$ cat config.mk
export PLATFORM = ihp-sg13g2
export DESIGN_NAME = pow2_step_counter
export DESIGN_NICKNAME = d
export VERILOG_FILES = /design/src/rtl/pow2_step_counter.sv
export SDC_FILE = /design/constraint.sdc
export NUM_CORES = 1
export LEC_CHECK = 0
export BUFFER_PORTS_ARGS = -buffer_cell sg13g2_buf_2
export CORE_UTILIZATION = 60
export CTS_BUF_LIST = sg13g2_buf_8
export CTS_CLUSTER_SIZE = 6
export DETAILED_ROUTE_END_ITERATION = 12
export PLACE_DENSITY = 0.95
export SLEW_MARGIN = 10
export SYNTH_ARGS = -nofsm -noshare
export SYNTH_HDL_FRONTEND = slang
export SYNTH_SLANG_ARGS = --single-unit
export TNS_END_PERCENT = 30
$ cat constraint.sdc
create_clock -name clk_i -period 2.2 [get_ports clk_i]
set_input_delay 0.44 -clock clk_i [delete_from_list [all_inputs] [get_ports clk_i]]
set_output_delay 0.44 -clock clk_i [all_outputs]
set_load 0.02 [all_outputs]
$ cat src/rtl/pow2_step_counter.sv
// Up/down counter stepping by a runtime-selected power of two; bits below the step are preserved.
// Optional sticky overflow flag enabled by defining POW2_STEP_COUNTER_STICKY_OVF_EN.
module pow2_step_counter #(
  parameter int               WIDTH       = 16,
  parameter int               MAX_POWER   = 3,
  parameter logic [WIDTH-1:0] RESET_VALUE = '0,
  localparam int              POW_W       = (MAX_POWER > 0) ? $clog2(MAX_POWER + 1) : 1
) (
  input  logic             clk_i,
  input  logic             rst_ni,
  input  logic             en_i,
  input  logic             load_i,
  input  logic [WIDTH-1:0] load_data_i,
  input  logic             dir_i,
  input  logic [POW_W-1:0] pow_i,
  input  logic             sat_i,
  output logic [WIDTH-1:0] data_o,
  output logic             wrap_o,
  output logic             at_limit_o
`ifdef POW2_STEP_COUNTER_STICKY_OVF_EN
  ,
  input  logic             ovf_clr_i,
  output logic             ovf_sticky_o
`endif
);

  logic [POW_W-1:0] p;
  logic [WIDTH-1:0] step, hi_mask, upper;
  logic [WIDTH:0]   sum, diff;
  logic [WIDTH-1:0] data_d;
  logic             wrap_d;

  assign p       = (int'(pow_i) > MAX_POWER) ? POW_W'(MAX_POWER) : pow_i;
  assign step    = {{(WIDTH-1){1'b0}}, 1'b1} << p;
  assign hi_mask = ~(step - {{(WIDTH-1){1'b0}}, 1'b1});
  assign upper   = data_o & hi_mask;

  // Adding/subtracting 2^p touches only U; the extra MSB is U's carry/borrow.
  assign sum  = {1'b0, data_o} + {1'b0, step};
  assign diff = {1'b0, data_o} - {1'b0, step};

  assign at_limit_o = dir_i ? (upper == '0) : (upper == hi_mask);

  always_comb begin
    data_d = data_o;
    wrap_d = 1'b0;
    if (load_i) begin
      data_d = load_data_i;
    end else if (en_i) begin
      if (!dir_i) begin
        wrap_d = sum[WIDTH];
        if (!(sum[WIDTH] && sat_i)) data_d = sum[WIDTH-1:0];
      end else begin
        wrap_d = diff[WIDTH];
        if (!(diff[WIDTH] && sat_i)) data_d = diff[WIDTH-1:0];
      end
    end
  end

  always_ff @(posedge clk_i or negedge rst_ni) begin
    if (!rst_ni) begin
      data_o <= RESET_VALUE;
      wrap_o <= 1'b0;
    end else begin
      data_o <= data_d;
      wrap_o <= wrap_d;
    end
  end

`ifdef POW2_STEP_COUNTER_STICKY_OVF_EN
  // Set has priority so a wrap coinciding with a clear is never lost.
  always_ff @(posedge clk_i or negedge rst_ni) begin
    if (!rst_ni)        ovf_sticky_o <= 1'b0;
    else if (wrap_d)    ovf_sticky_o <= 1'b1;
    else if (ovf_clr_i) ovf_sticky_o <= 1'b0;
  end
`endif

endmodule

==> results of run 1 <==
per-stage QoR:
| stage | utilization | instances |
|---|---|---|
| global route | 0.739 | 263 |
| CTS | 0.739 | 263 |
| floorplan | - | 205 |
| global placement | 0.709 | 255 |
| detailed placement | 0.709 | 255 |
| finish | 0.739 | 263 |
registers in the layout (all words and copies together) (netlist names):
name / cells
data_o: 16
wrap_o: 1
logic make-up (layout without fill, tap and decap cells):
kind of cell              after synthesis  in the layout  share of synthesized area
and+or+nand+nor                       113            113                      0.393
buffers and inverters                  19             77                      0.107
AOI/OAI and AO/OA                      54             54                      0.196
xor gates and xnor gates                2              2                     0.0102
DFF                                    17             17                      0.293
worst register-to-register path: stages (launching register included):
cell	delay [ns]
dfrbpq_1	0.24
nor4_1	0.35
and4_1	0.24
nand3_1	0.18
a21oi_2	0.22
buf_1	0.21
buf_1	0.13
o21ai_1	0.08
nand3_1	0.04
power groups by stage:
stage | logic (mW) | clock network, mW | registers [mW]
after floorplan | 0.130 | 0 | 0.507
after global placement | 0.206 | 0 | 0.490
after detailed placement | 0.212 | 0 | 0.491
after CTS | 0.213 | 0.264 | 0.488
after global routing | 0.235 | 0.276 | 0.494
final | 0.215 | 0.263 | 0.489
layout by cell type, fill, tap and decap left out:
cell type  count
a22oi_1       20
nor2b_1       16
dfrbpq_1      17
nand2_1        6
nor4_1        10
nor2_1         7
nand2b_1      10
and4_2         1
inv_1          7
or2_2          1
and3_1         4
o21ai_1       18
nand2_2        1
buf_8          5
a221oi_1       2
buf_1         23
and4_1         1
or2_1         10
inv_2          1
nand3_1       15
buf_2         41
nand4_1        1
xnor2_1        1
xor2_1         1
a21oi_1        9
a21o_1         4
nand3b_1       8
and2_1         6
or4_2          5
nor3_1        11
a21oi_2        1
per-layer routing:
| layer | GRT usage | wire, um | up-vias |
|---|---|---|---|
| Metal1 | - | - | 884 |
| Metal2 | 0.215 | 3190 | 776 |
| Metal3 | 0.117 | 2590 | 78 |
| Metal4 | 0.000453 | 263 | 0 |
| Metal5 | 0 | 0 | - |
cell usage after synthesis:
master | n | area share
nand2_2 | 1 | 0.0038
dlygate4sd2_1 | 3 | 0.015
nand3b_1 | 8 | 0.036
a22oi_1 | 20 | 0.076
buf_8 | 7 | 0.058
and4_1 | 1 | 0.0051
dfrbpq_1 | 17 | 0.29
nor2_1 | 7 | 0.018
a21o_1 | 4 | 0.018
and3_1 | 4 | 0.018
or2_1 | 10 | 0.032
nand2_1 | 6 | 0.015
and4_2 | 1 | 0.0057
xnor2_1 | 1 | 0.0051
a221oi_1 | 2 | 0.010
a21oi_1 | 9 | 0.029
buf_1 | 3 | 0.0077
nor3_1 | 11 | 0.035
or4_2 | 5 | 0.029
o21ai_1 | 18 | 0.057
inv_1 | 4 | 0.0077
nand4_1 | 1 | 0.0038
a21oi_2 | 1 | 0.0051
buf_16 | 1 | 0.016
nor2b_1 | 16 | 0.051
or2_2 | 1 | 0.0038
nor4_1 | 10 | 0.038
and2_1 | 6 | 0.019
xor2_1 | 1 | 0.0051
nand3_1 | 15 | 0.048
inv_2 | 1 | 0.0026
nand2b_1 | 10 | 0.032
worst paths after layout:
kind	start	end	cells after the start
max	data_o[5]	data_o[8]	8
min	data_o[3]	data_o[3]	3
max reg2reg	data_o[5]	data_o[8]	8
min reg2reg	data_o[3]	data_o[3]	3
max in group asynchronous	rst_ni	data_o[2]	2
min in group asynchronous	rst_ni	data_o[10]	1
cell type report:
type	instances	share of cell area
clock buffers	5	0.0364
clock inverters	3	0.00504
inverters	5	0.00896
multi-input cells	169	0.526
flip-flops and latches	17	0.257
repair buffers	64	0.166
==> flow_summary.json, run 1 <==
{
  "outcome": "completed",
  "multi_input_comb_area_um2": 1700,
  "pre_cts_slack_ns": 0.363,
  "critPathArrivalTime_ns": 1.81,
  "antenna_found_initial": 0,
  "drt_iter0_drc": 244,
  "numCtsBuffers": 5,
  "core-area_um2": 4380,
  "internal_power_mw": 0.725,
  "cp_top_family": "simple AND/OR/NAND/NOR gates",
  "p_comb_frac": 0.223,
  "cts_sinks": 17,
  "hold_path_class": "reg -> reg",
  "setup_viol": 0,
  "diodes": 0,
  "finalHoldViolCount": 0,
  "drive_gt1_frac": 0.213,
  "fillers": 219,
  "grt_max_degree": 9,
  "fp.dieH_um": 104,
  "required_ns": 2.22,
  "relSlewSlack": 0.847,
  "end_kind": "flop",
  "via_per_inst": 6.61,
  "rsz0062_at_grt": "false",
  "slew_violations": 0,
  "swShare": 0.250,
  "place_area_um2": 3100,
  "reg2reg_slack_ns": 0.41,
  "irDropWorstVdd_mv": 4.88,
  "syn-cell-area_um2": 2840,
  "yosysSeqAreaShare": 0.293,
  "first_pass_iters": 4,
  "syn_inst": 205,
  "overflow": 0,
  "place_hpwl_um": 4820,
  "num_vias": 1738,
  "fin_crit_ns": 1.79,
  "synth_warnings": 1,
  "clock_latency_ns": 0.14,
  "grt_usage": 0.0800,
  "routedWlPerCell_um": 23.0,
  "fin_nets": 286,
  "switching_power_mw": 0.242,
  "io_buffers": 41,
  "drcViolationCount": 0,
  "worst_pin_slew_ns": 0.385,
  "area_growth_pct": 14.0,
  "synth_nets": 229,
  "clk_path_buf_depth": 2,
  "ios": 42,
  "htree_levels": 2,
  "synth_cell_types": 32,
  "critPathMaxStageDelay_ns": 0.35,
  "critical_path_class": "reg -> reg",
  "routed_wl_um": 6050,
  "pwr-share-clk": 0.272,
  "syn_area_per_cell_um2": 13.9,
  "pwr_density_cell_nw_per_um2": 299,
  "cts_tree": "built",
  "sequentialPowerShare": 0.506,
  "min_period_over_period": 0.812,
  "worstPathCellList": "nor4_1 > and4_1 > nand3_1 > a21oi_2 > buf_1 > buf_1 > o21ai_1 > nand3_1",
  "seqCellArea_um2": 833,
  "fin_worst_skew_ns": 0.00387,
  "dieArea_um2": 10800,
  "clk_pin_slew_ns": 0.03,
  "cts_hold_buf": 0,
  "grt_pass1_vias": 1645,
  "crit_fanout": 8,
  "dieWidth_um": 104,
  "power.leakage_nw": 90.1,
  "num_rows": 17,
  "setup_tns_ns": 0,
  "crit_buf_inv": 2,
  "final_area_um2": 3240,
  "globalplace.congestion": 0.497,
  "fmax_ghz": 0.560,
  "synth-seq-cells": 17,
  "post_cts_resized": 0,
  "n_tap_cell": 0,
  "detail-route-antenna-nets": 0,
  "timing.final.ws_setup_ns": 0.414,
  "drv_fanout": 0,
  "holdWs_ns": 0.425,
  "p_total_mw": 0.968,
  "start_util": 0.649,
  "grt_pass1_wl_um": 9780,
  "maxCapViolations": 0,
  "cts_root_buf": "buf_8",
  "cp-start-kind": "flop",
  "cp_slowest_cell": "nor4_1",
  "cts_setup_buffers": 0
}
No activity file was read; power rests on OpenSTA's default activity.
==> run 2: changes to the inputs <==
- CORE_UTILIZATION: 60 -> 51
- PLACE_DENSITY: 0.95 -> 0.88
- clock period: 2.2 -> 1.6 ns (I/O delays scaled with it)
==> run 2 against run 1 <==
Non-clock buffer count increased by 13. Register-to-register slack got worse by 0.34 ns. Sequential power rose by 37%. Fmax rose by 17%. Routed wire length rose by 8.5%. Cell area up 4.4%. Largest cell class unchanged.
==> flow_summary.json, run 2 (synthesis results as in run 1) <==
{
  "fp.dieH_um": 110,
  "io_buffers": 41,
  "end_kind": "flop",
  "area_growth_pct": 19.0,
  "grt_pass1_wl_um": 10300,
  "pre_cts_slack_ns": 0.0501,
  "fmax_ghz": 0.657,
  "grt_pass1_vias": 1674,
  "outcome": "completed",
  "diodes": 0,
  "slew_violations": 0,
  "drt_iter0_drc": 101,
  "globalplace.congestion": 0.495,
  "routed_wl_um": 6560,
  "largest_reg_flops": 16,
  "core-area_um2": 5310,
  "dieArea_um2": 12000,
  "dieWidth_um": 110,
  "overflow": 0,
  "via_per_inst": 6.68,
  "maxCapViolations": 0,
  "routedWlPerCell_um": 23.8,
  "critPathArrivalTime_ns": 1.54,
  "num_rows": 19,
  "drcViolationCount": 0,
  "ios": 42,
  "fin_nets": 299,
  "numCtsBuffers": 5,
  "fin_worst_skew_ns": 0.00217,
  "place_area_um2": 3200,
  "regMostFlops": "data_o",
  "grt_usage": 0.0742,
  "irDropWorstVdd_mv": 4.25,
  "final_common_cell": "buf_2",
  "crit_fanout": 8,
  "finalHoldViolCount": 0,
  "fin_crit_ns": 1.52,
  "clk_path_buf_depth": 2,
  "relSlewSlack": 0.894,
  "cp-start-kind": "flop",
  "min_period_over_period": 0.952,
  "num_vias": 1843,
  "cts_tree": "built",
  "drive_gt1_frac": 0.228,
  "setup_viol": 0,
  "final_cell_mix": "42 x buf_2, 33 x buf_1, 20 x a22oi_1",
  "worst_pin_slew_ns": 0.265,
  "clock_latency_ns": 0.14,
  "hold_path_class": "in -> async",
  "cts_sinks": 17,
  "detail-route-antenna-nets": 0,
  "pwr_density_cell_nw_per_um2": 398,
  "reg_top3": "data_o (16), wrap_o (1)",
  "worst_r2r_path_depth": 10,
  "antenna_found_initial": 0,
  "power.leakage_nw": 140,
  "timing.final.ws_setup_ns": 0.0769,
  "required_ns": 1.62,
  "n_tap_cell": 0,
  "final_area_um2": 3380,
  "htree_levels": 2,
  "first_pass_iters": 4,
  "cts_root_buf": "buf_8",
  "critical_path_class": "reg -> reg",
  "drv_fanout": 0,
  "grt_max_degree": 9,
  "place_hpwl_um": 4950,
  "setup_tns_ns": 0,
  "clk_pin_slew_ns": 0.03,
  "start_util": 0.535
}
[run 2: path summary, 6_finish.rpt]
| kind | startpoint | end | slack, ns |
|---|---|---|---|
| worst max-delay path | data_o[2] | data_o[11] | 0.08 |
| worst min register to register | data_o[3] | data_o[3] | 0.43 |
| worst min-delay path | rst_ni | data_o[15] | 0.35 |
| worst max register to register | data_o[2] | data_o[11] | 0.08 |
| min in group clk_i | load_data_i[1] | data_o[1] | 0.39 |
| max in group asynchronous | rst_ni | data_o[12] | 0.92 |
[run 2: cell type report]
| cell class | instances | area (um^2) |
|---|---|---|
| clock inverters | 3 | 16.3 |
| repair buffers | 77 | 668 |
| multi-input cells | 169 | 1710 |
| fillers | 291 | 1930 |
| inverters | 5 | 29.0 |
| clock buffers | 5 | 118 |
| flip-flops and latches | 17 | 836 |
[run 2: through the flow]
| step | cells | total power, mW | hold WS (ns) | util |
|---|---|---|---|---|
| after global placement | 265 | 0.964 | 0.408 | 0.602 |
| after detailed placement | 265 | 0.974 | 0.412 | 0.602 |
| after global routing | 276 | 1.41 | 0.352 | 0.637 |
| after floorplan | 205 | 0.876 | 0.406 | - |
| final | 276 | 1.34 | 0.355 | 0.637 |
| after CTS | 273 | 1.34 | 0.352 | 0.627 |
[run 2: worst max-delay path, stage by stage, from the launching register on]
cell,delay (ns)
dfrbpq_1,0.26
nand2_2,0.08
a221oi_1,0.22
nand4_1,0.15
buf_2,0.12
a21oi_2,0.17
buf_1,0.14
buf_8,0.09
buf_1,0.08
o21ai_1,0.06
nand3b_1,0.04
[run 2: power by group]
group	switching (mW)	internal, mW
clock	0.129	0.236
sequential	0.0405	0.631
combinational	0.170	0.138
[run 2: layer usage]
metal | vias up | wire [um] | GRT usage
Metal3 | 72 | 2710 | 0.108
Metal2 | 855 | 3600 | 0.201
Metal4 | 0 | 246 | 0
Metal5 | - | 0 | 0
Metal1 | 916 | - | -
[run 2: timing repair]
action / CTS / global route
gates resized for setup: 0 / 6
pin swaps: 1 / 2
setup buffers: 0 / 3
hold buffers: 0 / 0
gates cloned: 0 / 0
setup endpoints to repair: 1 / 10
hold endpoints to repair: 0 / 0
==> run 3: changes to the inputs <==
- RECOVER_POWER: default -> 25
==> run 3 against run 2 <==
Clock-buffer cell count unchanged. Core utilization hardly changed. Worst setup slack is essentially flat. Clock power is essentially flat. Final cell count unchanged. Sequential power is essentially flat. Cell area barely moved. Die area is the same. First-iteration DRC count is 13% higher. Highest routed layer unchanged.
==> flow_summary.json, run 3 (synthesis results as in run 1) <==
{
  "drcViolationCount": 0,
  "fin_crit_ns": 1.52,
  "first_pass_iters": 4,
  "final_cells": 276,
  "core-area_um2": 5310,
  "dieArea_um2": 12000,
  "numCtsBuffers": 5,
  "grt_pass1_vias": 1674,
  "seqCellArea_um2": 836,
  "regMostFlops": "data_o",
  "place_hpwl_um": 4950,
  "pre_cts_slack_ns": 0.0501,
  "htree_levels": 2,
  "fp.dieH_um": 110,
  "cts_tree": "built",
  "largest_reg_flops": 16,
  "relSlewSlack": 0.894,
  "cp-start-kind": "flop",
  "critical_path_class": "reg -> reg",
  "end_kind": "flop",
  "utilization": 0.637,
  "p_total_mw": 1.34,
  "critPathArrivalTime_ns": 1.55,
  "n_tap_cell": 0,
  "diodes": 0,
  "cts_hold_buf": 0,
  "io_buffers": 41,
  "final_common_cell": "buf_2",
  "clk_pin_slew_ns": 0.03,
  "multi_input_comb_area_um2": 1710,
  "overflow": 0,
  "slew_violations": 0,
  "irDropWorstVdd_mv": 4.25,
  "cts_root_buf": "buf_8",
  "antenna_found_initial": 0,
  "drv_fanout": 0,
  "worst_pin_slew_ns": 0.265,
  "final_cell_mix": "41 x buf_2, 34 x buf_1, 20 x a22oi_1",
  "cts_sinks": 17,
  "globalplace.congestion": 0.495,
  "setup_viol": 0,
  "grt_pass1_wl_um": 10300,
  "fin_nets": 299,
  "power.leakage_nw": 139,
  "outcome": "completed",
  "required_ns": 1.62,
  "routedWlPerCell_um": 23.8,
  "via_per_inst": 6.67,
  "num_rows": 19,
  "ios": 42,
  "pwr_density_cell_nw_per_um2": 398,
  "crit_fanout": 8,
  "dieWidth_um": 110,
  "detail-route-antenna-nets": 0,
  "drive_gt1_frac": 0.225,
  "maxCapViolations": 0,
  "grt_usage": 0.0742,
  "drt_iter0_drc": 114,
  "min_period_over_period": 0.952,
  "clock_latency_ns": 0.14,
  "clk_path_buf_depth": 2,
  "area_growth_pct": 19.0,
  "hold_path_class": "in -> async",
  "dp.cells": 265,
  "grt_max_degree": 9,
  "fin_worst_skew_ns": 0.00230,
  "num_vias": 1842,
  "reg_top3": "data_o (16), wrap_o (1)",
  "holdWs_ns": 0.376,
  "start_util": 0.535,
  "routed_wl_um": 6560,
  "finalHoldViolCount": 0,
  "fmax_ghz": 0.656,
  "timing.final.ws_setup_ns": 0.0766,
  "fillers": 292
}
-- run 3: path summary, 6_finish.rpt --
check,end,cells past startpoint,slack (ns),start
worst max-delay path,data_o[11],10,0.08,data_o[2]
max in group asynchronous,data_o[12],2,0.90,rst_ni
min in group clk_i,data_o[1],3,0.39,load_data_i[1]
worst min register to register,data_o[3],3,0.43,data_o[3]
worst min-delay path,data_o[15],1,0.38,rst_ni
worst max register to register,data_o[11],10,0.08,data_o[2]
-- run 3: power by group --
| group | internal [mW] | total, mW | switching, mW |
|---|---|---|---|
| registers | 0.631 | 0.671 | 0.0407 |
| clock network | 0.236 | 0.364 | 0.129 |
| logic | 0.138 | 0.309 | 0.171 |
-- run 3: metrics by stage --
stage	setup TNS, ns	cell area, um^2
floorplan	0	2840
global placement	0	3200
detailed placement	0	3200
CTS	0	3330
global route	-0.0539	3380
finish	0	3380
-- run 3: layout make-up --
cell class / count / share of cell area
clock buffer: 5 / 0.0349
clock inverter: 3 / 0.00483
inverter: 5 / 0.00859
multi-input combinational: 169 / 0.507
sequential: 17 / 0.247
timing repair buffer: 77 / 0.197
-- run 3: routing by layer --
layer / wire length, um / up-vias / track usage
Metal1: - / 915 / -
Metal2: 3620 / 862 / 0.201
Metal3: 2710 / 65 / 0.108
Metal4: 222 / 0 / 0
Metal5: 0 / - / 0
-- run 3: worst max-delay path, cell delays in order, from the launching register on --
cell      delay [ns]
dfrbpq_1        0.26
nand2_2         0.08
a221oi_1        0.22
nand4_1         0.15
buf_2           0.12
a21oi_2         0.17
buf_1           0.14
buf_8           0.09
buf_1           0.08
o21ai_1         0.06
nand3b_1        0.04
-- run 3: what timing repair did --
action,CTS,global route
pin swaps,1,2
endpoints found under the setup margin,1,10
setup buffers,0,3
gates resized for setup,0,6
